--- src/rtl/register_writeback_arbiter.sv ---
// Round-robin arbiter sharing the register bank write port between ALU and load writebacks,
// with a pending-write scoreboard for decode hazard detection and a conflict-cycle counter.
module register_writeback_arbiter #(
    parameter int unsigned DATA_WIDTH  = 32,
    parameter int unsigned ADDR_WIDTH  = 5,
    parameter int unsigned COUNT_WIDTH = 16
) (
    input  logic                   clock,
    input  logic                   reset_n,

    input  logic                   alu_valid,
    input  logic [ADDR_WIDTH-1:0]  alu_destiny,
    input  logic [DATA_WIDTH-1:0]  alu_data,
    output logic                   alu_ready,

    input  logic                   mem_valid,
    input  logic [ADDR_WIDTH-1:0]  mem_destiny,
    input  logic [DATA_WIDTH-1:0]  mem_data,
    output logic                   mem_ready,

    input  logic                   issue_valid,
    input  logic [ADDR_WIDTH-1:0]  issue_destiny,
    input  logic [ADDR_WIDTH-1:0]  register_source1,
    input  logic [ADDR_WIDTH-1:0]  register_source2,
    output logic                   hazard1,
    output logic                   hazard2,

    output logic                   write_enabled,
    output logic [ADDR_WIDTH-1:0]  register_destiny,
    output logic [DATA_WIDTH-1:0]  write_data,

    output logic [COUNT_WIDTH-1:0] conflict_count
);

    localparam int unsigned NumRegs = 2 ** ADDR_WIDTH;

    typedef enum logic {
        PrioAlu,
        PrioMem
    } prio_e;

    prio_e                  prio_q, prio_d;
    logic                   write_enabled_q, write_enabled_d;
    logic [ADDR_WIDTH-1:0]  register_destiny_q, register_destiny_d;
    logic [DATA_WIDTH-1:0]  write_data_q, write_data_d;
    logic [NumRegs-1:0]     pending_q, pending_d;
    logic [COUNT_WIDTH-1:0] conflict_count_q, conflict_count_d;

    logic                   alu_accept;
    logic                   mem_accept;
    logic                   accept;
    logic [ADDR_WIDTH-1:0]  grant_destiny;
    logic [DATA_WIDTH-1:0]  grant_data;

    // Readies depend only on the valids and the pointer; both held low during reset.
    always_comb begin
        alu_ready = 1'b0;
        mem_ready = 1'b0;
        if (reset_n) begin
            if (alu_valid && (!mem_valid || prio_q == PrioAlu)) begin
                alu_ready = 1'b1;
            end else if (mem_valid) begin
                mem_ready = 1'b1;
            end
        end
    end

    assign alu_accept    = alu_valid && alu_ready;
    assign mem_accept    = mem_valid && mem_ready;
    assign accept        = alu_accept || mem_accept;
    assign grant_destiny = alu_accept ? alu_destiny : mem_destiny;
    assign grant_data    = alu_accept ? alu_data : mem_data;

    always_comb begin
        prio_d = prio_q;
        if (alu_accept) begin
            prio_d = PrioMem;
        end else if (mem_accept) begin
            prio_d = PrioAlu;
        end
    end

    always_comb begin
        write_enabled_d    = 1'b0;
        register_destiny_d = register_destiny_q;
        write_data_d       = write_data_q;
        if (accept) begin
            write_enabled_d    = (grant_destiny != '0);
            register_destiny_d = grant_destiny;
            write_data_d       = grant_data;
        end
    end

    // Clear before set so a same-edge issue keeps the newer producer outstanding.
    always_comb begin
        pending_d = pending_q;
        if (accept) begin
            pending_d[grant_destiny] = 1'b0;
        end
        if (issue_valid && issue_destiny != '0) begin
            pending_d[issue_destiny] = 1'b1;
        end
        pending_d[0] = 1'b0;
    end

    always_comb begin
        conflict_count_d = conflict_count_q;
        if (alu_valid && mem_valid && conflict_count_q != '1) begin
            conflict_count_d = conflict_count_q + COUNT_WIDTH'(1);
        end
    end

    always_ff @(posedge clock or negedge reset_n) begin
        if (!reset_n) begin
            prio_q             <= PrioAlu;
            write_enabled_q    <= 1'b0;
            register_destiny_q <= '0;
            write_data_q       <= '0;
            pending_q          <= '0;
            conflict_count_q   <= '0;
        end else begin
            prio_q             <= prio_d;
            write_enabled_q    <= write_enabled_d;
            register_destiny_q <= register_destiny_d;
            write_data_q       <= write_data_d;
            pending_q          <= pending_d;
            conflict_count_q   <= conflict_count_d;
        end
    end

    // The write-stage term covers the cycle between scoreboard clear and bank update.
    assign hazard1 = (register_source1 != '0) &&
                     (pending_q[register_source1] ||
                      (write_enabled_q && register_destiny_q == register_source1));
    assign hazard2 = (register_source2 != '0) &&
                     (pending_q[register_source2] ||
                      (write_enabled_q && register_destiny_q == register_source2));

    assign write_enabled    = write_enabled_q;
    assign register_destiny = register_destiny_q;
    assign write_data       = write_data_q;
    assign conflict_count   = conflict_count_q;

endmodule

--- config.mk ---
export PLATFORM = ihp-sg13g2
export DESIGN_NAME = register_writeback_arbiter
export DESIGN_NICKNAME = d
export VERILOG_FILES = /design/src/rtl/register_writeback_arbiter.sv
export SDC_FILE = /design/constraint.sdc
export NUM_CORES = 1
export LEC_CHECK = 0
export ABC_CLOCK_PERIOD_IN_PS = 2190
export BUFFER_PORTS_ARGS = -buffer_cell sg13g2_buf_2
export CAP_MARGIN = 0
export CORE_ASPECT_RATIO = 0.75
export CORE_MARGIN = 20
export CORE_UTILIZATION = 57
export DETAILED_ROUTE_END_ITERATION = 8
export MAX_ROUTING_LAYER = Metal4
export PLACE_DENSITY_LB_ADDON = 0.1
export SLEW_MARGIN = 20
export SYNTH_ARGS = -nofsm -noshare
export SYNTH_HDL_FRONTEND = slang
export SYNTH_SLANG_ARGS = --single-unit
--- constraint.sdc ---
create_clock -name clock -period 2.19 [get_ports clock]
set_input_delay 0.438 -clock clock [delete_from_list [all_inputs] [get_ports clock]]
set_output_delay 0.438 -clock clock [all_outputs]
set_load 0.005 [all_outputs]
* Word-level counts from Yosys, hierarchy flattened *
Index checks and enable logic that the tools add are counted.

cells by class
  $lt $le $gt $ge = 6
  reduce and logical (&&, ||, !) cells = 22
  add/subtract/negate cells = 1
  muxes and demuxes = 20
  equal/unequal tests = 3
  bitwise operators = 4

operators with widths
  cell                                                  number
  2-to-1 mux 32 bit                                     3
  AND 32 bit                                            1
  inverter 32 bit                                       1
  OR 32 bit                                             1
  < comparator 5 x 6 -> 1 bit (second input constant)   4
  nonzero test 5 bit                                    4
  adder 16 x 1 -> 16 bit (second input constant)        1
  inequality test 16 bit (second input constant)        1
  logical AND 1 bit                                     12
  2-to-1 mux 1 bit                                      12
  binary-select mux 1 bit (select 5 bit)                2
  demux 1 bit (select 5 bit)                            2
  equality test 5 bit                                   2
  >= comparator 5 x 1 -> 1 bit (second input constant)  2
  2-to-1 mux 5 bit                                      1
  logical OR 1 bit                                      4
  nonzero test 2 bit                                    1
  logical NOT 1 bit                                     1
  inverter 1 bit                                        1

storage, ports and cells
  output and inout bits = 58
  word-level logic and storage cells = 62
  register bits = 86
  input bits = 94

* Depth between registers and ports, before layout *
Gate-level depths: netlist of the first run.

  depth in word-level cells = 16
  gate-level depth with buffers = 10
  depth with buffers taken out = 7

* Worst setup path after synthesis of the first run *
Ideal clock, no wire load.

  kind = input-to-output
  start = input register_source1[0]
  end = output hazard1
  buffers on the path = 1
  arrival time = 1.293 ns
  stages = 6
  path slack = 0.459 ns
  cells stage by stage = buf_1 > mux4_1 > mux4_1 > nand2b_1 > o21ai_1 > o21ai_1

between the ends
  cells in the longest elaborated chain, start to end = 4

RTL lines
  item                                                                                  RTL line  RTL
  start, declared                                                                       23        input logic [ADDR_WIDTH-1:0] register_source1,
  binary-select mux 1 bit (select 5 bit) / equality test 5 bit (equally long branches)  133, 134
  2-to-1 mux 1 bit (not written as such) / logical AND 1 bit (equally long branches)    133, 134
  logical OR 1 bit                                                                      133       (pending_q[register_source1] ||
  logical AND 1 bit *                                                                   132       assign hazard1 = (register_source1 != '0) &&
  end, declared                                                                         25        output logic hazard1,

Mark *: on every way between the ends. The rest lies on a longest branch, timed or not. The select of a mux whose other input is x is not followed.

* Worst setup path in the final report of the first run *
  start = input register_source2[2]
  end = output hazard2

between the ends
  cells in the longest elaborated chain, start to end = 4

RTL lines
  item                                                                                  RTL line  RTL
  start, declared                                                                       24        input logic [ADDR_WIDTH-1:0] register_source2,
  binary-select mux 1 bit (select 5 bit) / equality test 5 bit (equally long branches)  136, 137
  2-to-1 mux 1 bit (not written as such) / logical AND 1 bit (equally long branches)    136, 137
  logical OR 1 bit                                                                      136       (pending_q[register_source2] ||
  logical AND 1 bit *                                                                   135       assign hazard2 = (register_source2 != '0) &&
  end, declared                                                                         26        output logic hazard2,

Marks and branches as above.

==> run_results.csv, run 1 <==
group,metric,value,unit
run_status,status,"finished with violations",
run_status,violations,"fanout limit",
critical_path,worstReg2RegStart,"prio_q",
synthesis,ys_ff_latch,86,
critical_path,r2r_cells,8,
floorplan,n_tap_cell,0,
timing,min_period,1.91,ns
floorplan,rows,27,
timing,setup_viol,0,
timing,finalHoldViolations,0,
routing,via_count,4375,
timing,slew_violations,0,
power,p_seq_share,54.0,%
critical_path,startpoint_type,"input port",
floorplan,start_util,59.5,%
routing,wl_metal2,10.4,mm
routing,drt_pass1_iterations,5,
critical_path,reg2reg_slack,0.53,ns
synthesis,yosysWarningCount,1,
critical_path,endpoint_kind,"primary output",
critical_path,cp_data_required_time,1.75,ns
critical_path,crit_arrival,1.47,ns
routing,ant_nets,0,
synthesis,ys.flop_type,"dfrbpq_1",
grt,grt_overflow,0,
routing,wl_metal4,741,µm
placed_design,io_buffers,151,
cells_and_area,antenna_cells,0,
grt,grt_pass1_vias,4572,
critical_path,worst-path-max-fanout,8,
placed_design,pre_cts_slack,0.212,ns
placed_design,post-dp-hpwl,16.8,mm
cells_and_area,fill_cells,632,
power,internal_power,4030,µW
min_path,hold_depth,1,
grt,grt_pass1_wl,31.9,mm
timing,setup_ws,0.278,ns
cts,cts-buffers-inserted,17,
power,switching_share,20.4,%
floorplan,ios,152,
cts,insertion_delay,0.29,ns
power,ir_drop,4.82,mV
grt,antenna_found_initial,0,
power,pwr-share-clk,31.8,%
cells_and_area,drive_gt1_share,25.9,%
flow_run,drv_cap,0,
grt,grt_usage,14.6,%
timing,whs,0.292,ns
cts,clk_pin_slew,0.03,ns
grt,grt_max_degree,17,
cts,ctsResizeCount,0,
cts,cts.sinks,86,
timing,slew_headroom,78.3,%
cts,cts_tree,"done",
timing,period_share,87.3,%
cells_and_area,synthToLayoutAreaGrowth,25.1,%
power,p_leak,0.311,µW
synthesis,syn-cell-area,0.00857,mm²
timing,skew,0.00261,ns
timing,worstMarginPinSlew,0.545,ns
critical_path,crit_type,"in2out",
synthesis,synthCells,503,
cts,cts_buffer_depth,2,
min_path,hp-class,"reg2reg",
cts,cts_setup_buffers,0,
min_path,hp-start,"conflict_count[5]",
power,combPwrFrac,14.3,%
power,p_sw,1030,µW
floorplan,fp.dieW,182,µm
routing,drc,0,
routing,viasPerCell,6.33,
min_path,hold_path_end,"conflict_count[5]",
cts,h-tree-depth,4,
routing,routed_wl,20.8,mm
synthesis,avgSynthCellArea,17.0,µm²
routing,metal3_length,9.58,mm
routing,routedWlPerCell,30.0,µm
floorplan,die_height,146,µm
synthesis,mappedNetlistNets,597,
timing,fmax,523,MHz
floorplan,die_area,0.0266,mm²
floorplan,core,0.0144,mm²
timing,rsz0062_at_grt,"no",
timing,drv_fanout,1,
cells_and_area,nets,777,
cts,cts.root.buffer_cell,"buf_8",
timing,tns,0,ns
routing,drtIter0Drc,352,
power,p_per_area,471,mW/mm²
synthesis,ys_seq_area_share,49.1,%
cts,ctsHoldBuffers,0,
synthesis,ys_types,34,
critical_path,regToRegEndpoint,"pending_q[6]",
placed_design,gp_congestion,0.744,
==> cell usage in the layout, fill, tap and decap left out <==
master	count
a21o_1	9
a21oi_1	6
a221oi_1	4
a22oi_1	3
and2_1	4
buf_1	39
buf_16	16
buf_2	152
buf_8	1
dfrbpq_1	86
inv_1	17
inv_4	1
inv_8	1
mux2_1	13
mux2_2	2
mux4_1	11
nand2_1	44
nand2_2	2
nand2b_1	19
nand3_1	19
nand3b_1	1
nand4_1	8
nor2_1	42
nor2b_1	12
nor2b_2	1
nor3_1	14
nor3_2	2
nor4_1	3
nor4_2	1
o21ai_1	107
or2_1	27
xnor2_1	16
xor2_1	8
==> worst max-delay path: stages <==
cell and delay, ns:
buf_2 0.11, buf_1 0.17, mux2_1 0.15, nor2_1 0.04, or2_1 0.12, o21ai_1 0.10, nand3_1 0.12, a22oi_1 0.12
buf_2 0.11
==> synth_stat cells (all sizes together), types with 6 or more instances <==
master  count  area share (%)
a21o        9             1.3
a21oi       6            0.63
buf        30             3.6
dfrbpq     86              49
inv         9            0.78
mux2       15             3.2
mux4       11             4.9
nand2      46             4.0
nand2b     19             2.0
nand3      19             2.0
nand4       8             1.0
nor2       42             3.6
nor2b      13             1.4
nor3       16             1.9
o21ai     107              11
or2        27             2.9
xnor2      16             2.7
xor2        8             1.4
==> through the flow <==
stage | std cells | area, µm² | utilization, % | power [µW]
floorplan | 503 | 8570 | - | 3080
global placement | 664 | 9920 | 68.9 | 3420
detailed placement | 664 | 9920 | 68.9 | 3450
CTS | 691 | 10700 | 74.5 | 5060
global route | 691 | 10700 | 74.5 | 5210
finish | 691 | 10700 | 74.5 | 5060
==> registers in the layout, summed over array words and instances (netlist names) <==
signal,flops
prio_q,1
write_enabled,1
register_destiny,5
pending_q,31
conflict_count,16
write_data,32
==> final cells by class <==
| class | count | area (µm²) | share of cell area [%] |
|---|---|---|---|
| flip-flops and latches | 86 | 4210 | 39.3 |
| multi-input cells | 378 | 3980 | 37.1 |
| clock inverters | 10 | 54.4 | 0.507 |
| clock buffers | 17 | 749 | 6.99 |
| inverters | 9 | 67.1 | 0.626 |
| repair buffers | 191 | 1660 | 15.5 |
==> per-layer routing <==
layer	track usage (%)	vias to the layer above	share of wire (%)
Metal1	-	2200	-
Metal2	25.5	2037	50
Metal3	17.3	138	46
Metal4	0.187	0	3.6
Metal5	-	-	0
==> cells by family (layout without fill, tap and decap cells) <==
| logic type | Yosys count | count (layout) | share of synthesized area, % |
|---|---|---|---|
| AOI/OAI and AO/OA | 129 | 129 | 14.3 |
| DFF | 86 | 86 | 49.1 |
| buffers and inverters | 39 | 227 | 4.42 |
| xor gates and xnor gates | 24 | 24 | 4.06 |
| muxes | 26 | 26 | 8.11 |
| and+or+nand+nor | 199 | 199 | 19.9 |
==> worst max path at each step <==
| stage | start | to | slack (ns) | depth (start not counted) |
|---|---|---|---|---|
| floorplan | register_source1[0] | hazard1 | 0.46 | 6 |
| CTS | register_source2[2] | hazard2 | 0.30 | 9 |
| global route | register_source2[2] | hazard2 | 0.21 | 8 |
| detailed placement | reset_n | pending_q[6] | 0.21 | 8 |
| global placement | reset_n | pending_q[5] | 0.34 | 8 |
| finish | register_source2[2] | hazard2 | 0.28 | 9 |
==> power by group through the flow <==
| stage | logic (µW) | registers, µW | clock network, µW |
|---|---|---|---|
| final | 723 | 2730 | 1610 |
| after CTS | 719 | 2720 | 1620 |
| after global placement | 688 | 2730 | 0 |
| after global routing | 788 | 2750 | 1680 |
| after detailed placement | 713 | 2740 | 0 |
| after floorplan | 403 | 2680 | 0 |
No activity file was read; power rests on OpenSTA's default activity.
==> inputs of run 2 (changes only) <==
--- a/config.mk
+++ b/config.mk
@@ -5,12 +5,12 @@
 export SDC_FILE = /design/constraint.sdc
 export NUM_CORES = 1
 export LEC_CHECK = 0
-export ABC_CLOCK_PERIOD_IN_PS = 2190
+export ABC_CLOCK_PERIOD_IN_PS = 1800
 export BUFFER_PORTS_ARGS = -buffer_cell sg13g2_buf_2
 export CAP_MARGIN = 0
 export CORE_ASPECT_RATIO = 0.75
 export CORE_MARGIN = 20
-export CORE_UTILIZATION = 57
+export CORE_UTILIZATION = 53
 export DETAILED_ROUTE_END_ITERATION = 8
 export MAX_ROUTING_LAYER = Metal4
 export PLACE_DENSITY_LB_ADDON = 0.1
==> constraint.sdc (replaced) <==
create_clock -name clock -period 1.8 [get_ports clock]
set_input_delay 0.36 -clock clock [delete_from_list [all_inputs] [get_ports clock]]
set_output_delay 0.36 -clock clock [all_outputs]
set_load 0.005 [all_outputs]
==> run 2 against run 1 <==
Compared with the run above:
- the flow still finishes with violations (fanout limit)
- final cell count is 0.14% higher
- largest power group unchanged
- setup slack got worse by 0.14 ns
- power increased by 21%
- clock skew grew 0.00055 ns
- register-to-register slack lost 0.16 ns
- sequential power rose by 22%
- wire length fell by 1.4%
- highest routed layer unchanged
- die area increased by 5.7%
- sequential share of layout area down 0.099 points
- combinational power increased by 20%
- via count fell by 2.7%
==> run_results.csv, run 2 (same netlist as run 1, synthesis figures left out) <==
group,metric,value,unit
grt,grt_overflow,0,
floorplan,rows,28,
grt,antenna_found_initial,0,
cts,cts_buffer_depth,2,
cts,h-tree-depth,4,
routing,ant_nets,0,
grt,grt_usage,13.7,%
floorplan,start_util,55.3,%
timing,drv_fanout,1,
floorplan,die_height,150,µm
power,finalPower,6140,µW
routing,metal3_length,9.34,mm
floorplan,n_tap_cell,0,
routing,viasPerCell,6.15,
timing,setup_viol,0,
routing,drt_pass1_iterations,4,
routing,drtIter0Drc,195,
cells_and_area,largest_reg_flops,32,
timing,slew_violations,0,
timing,rsz0062_at_grt,"no",
critical_path,crit_arrival,1.30,ns
routing,routedWlPerCell,29.6,µm
critical_path,startpoint_type,"input port",
min_path,hp-start,"alu_data[11]",
grt,grt_pass1_vias,4632,
critical_path,crit_type,"in2out",
placed_design,io_buffers,151,
floorplan,ios,152,
cells_and_area,drive_gt1_share,26.3,%
min_path,hold_depth,3,
placed_design,gp_congestion,0.726,
routing,wl_metal4,496,µm
cts,cts.sinks,86,
cts,cts.root.buffer_cell,"buf_8",
timing,tns,0,ns
run_status,status,"finished with violations",
timing,period_share,92.2,%
cells_and_area,fill_cells,770,
floorplan,core,0.0155,mm²
routing,via_count,4258,
cts,cts_setup_buffers,0,
timing,finalHoldViolations,0,
cts,ctsHoldBuffers,0,
power,ir_drop,23.7,mV
cells_and_area,multi_input_area,0.00398,mm²
critical_path,worstReg2RegStart,"prio_q",
cts,cts-buffers-inserted,17,
critical_path,reg2reg_slack,0.37,ns
cells_and_area,register_area,0.00421,mm²
run_status,violations,"fanout limit",
timing,worstMarginPinSlew,0.419,ns
timing,slew_headroom,83.3,%
power,p_leak,0.369,µW
grt,grt_pass1_wl,31.3,mm
flow_run,drv_cap,0,
floorplan,die_area,0.0281,mm²
critical_path,worst-path-max-fanout,8,
cells_and_area,final_common_cell,"buf_2",
floorplan,fp.dieW,187,µm
critical_path,r2r_cells,8,
routing,routed_wl,20.5,mm
critical_path,endpoint_kind,"primary output",
routing,dr.max_layer_used,"Metal4",
power,p_per_area,571,mW/mm²
routing,drc,0,
cts,clk_pin_slew,0.03,ns
cts,cts_tree,"done",
cells_and_area,final_cell_mix,"buf_2 (154), o21ai_1 (107), dfrbpq_1 (86)",
placed_design,post-dp-hpwl,16.6,mm
critical_path,regToRegEndpoint,"pending_q[3]",
timing,fmax,603,MHz
cts,ctsResizeCount,0,
cts,insertion_delay,0.29,ns
min_path,hold_path_end,"write_data[11]",
cells_and_area,nets,778,
min_path,hp-class,"in2reg",
grt,grt_max_degree,17,
cells_and_area,synthToLayoutAreaGrowth,25.4,%
timing,skew,0.00316,ns
routing,wl_metal2,10.6,mm
critical_path,cp_data_required_time,1.44,ns
cells_and_area,antenna_cells,0,
timing,min_period,1.66,ns
==> run 2: cell types whose count changed in the layout (fill, tap and decap cells not counted) <==
cell   change
buf_2      +2
buf_8      +1
buf_1      -2
==> run 2: critical path, stage by stage <==
cell	delay (ns)
buf_2	0.11
buf_2	0.16
buf_8	0.11
nand2b_1	0.06
o21ai_1	0.05
a221oi_1	0.10
a221oi_1	0.16
a22oi_1	0.10
buf_2	0.09
==> run 2: metal layers <==
metal / track usage [%] / up-vias
Metal4: 0.277 / 0
Metal3: 15.8 / 84
Metal1: - / 2200
Metal2: 24.5 / 1974
Metal5: - / -
==> run 2: per-stage QoR <==
| step | hold slack, ns | std cells | cell area, µm² | setup WS [ns] | util [%] |
|---|---|---|---|---|---|
| 3_5_place_dp | 0.289 | 665 | 9950 | 0.113 | 64.2 |
| 4_1_cts | 0.206 | 692 | 10800 | 0.137 | 69.4 |
| 6_report | 0.224 | 692 | 10800 | 0.140 | 69.4 |
| 3_3_place_gp | 0.284 | 665 | 9950 | 0.154 | 64.2 |
| 5_1_grt | 0.212 | 692 | 10800 | 0.0694 | 69.4 |
| 2_1_floorplan | 0.278 | 503 | 8570 | 0.225 | - |
==> run 2: cell type report <==
type	count	share of cell area (%)
repair buffers	192	15.7
inverters	9	0.624
flip-flops and latches	86	39.2
clock inverters	10	0.506
clock buffers	17	6.97
multi-input cells	378	37.0
==> run 2: power breakdown <==
part	total (µW)	switching [µW]	internal [µW]
Clock	1950	602	1350
Sequential	3320	236	3090
Combinational	865	397	468
==> run 2: worst max path at each step <==
stage                              startpoint           end  slack [ns]  cells after the start
after floorplan           register_source1[0]       hazard1        0.23                      6
after global placement    register_source2[2]       hazard2        0.15                      9
after detailed placement              reset_n  pending_q[3]        0.11                      8
after CTS                 register_source2[2]       hazard2        0.14                      9
after global routing      register_source2[2]       hazard2        0.07                      9
final                     register_source2[2]       hazard2        0.14                      9
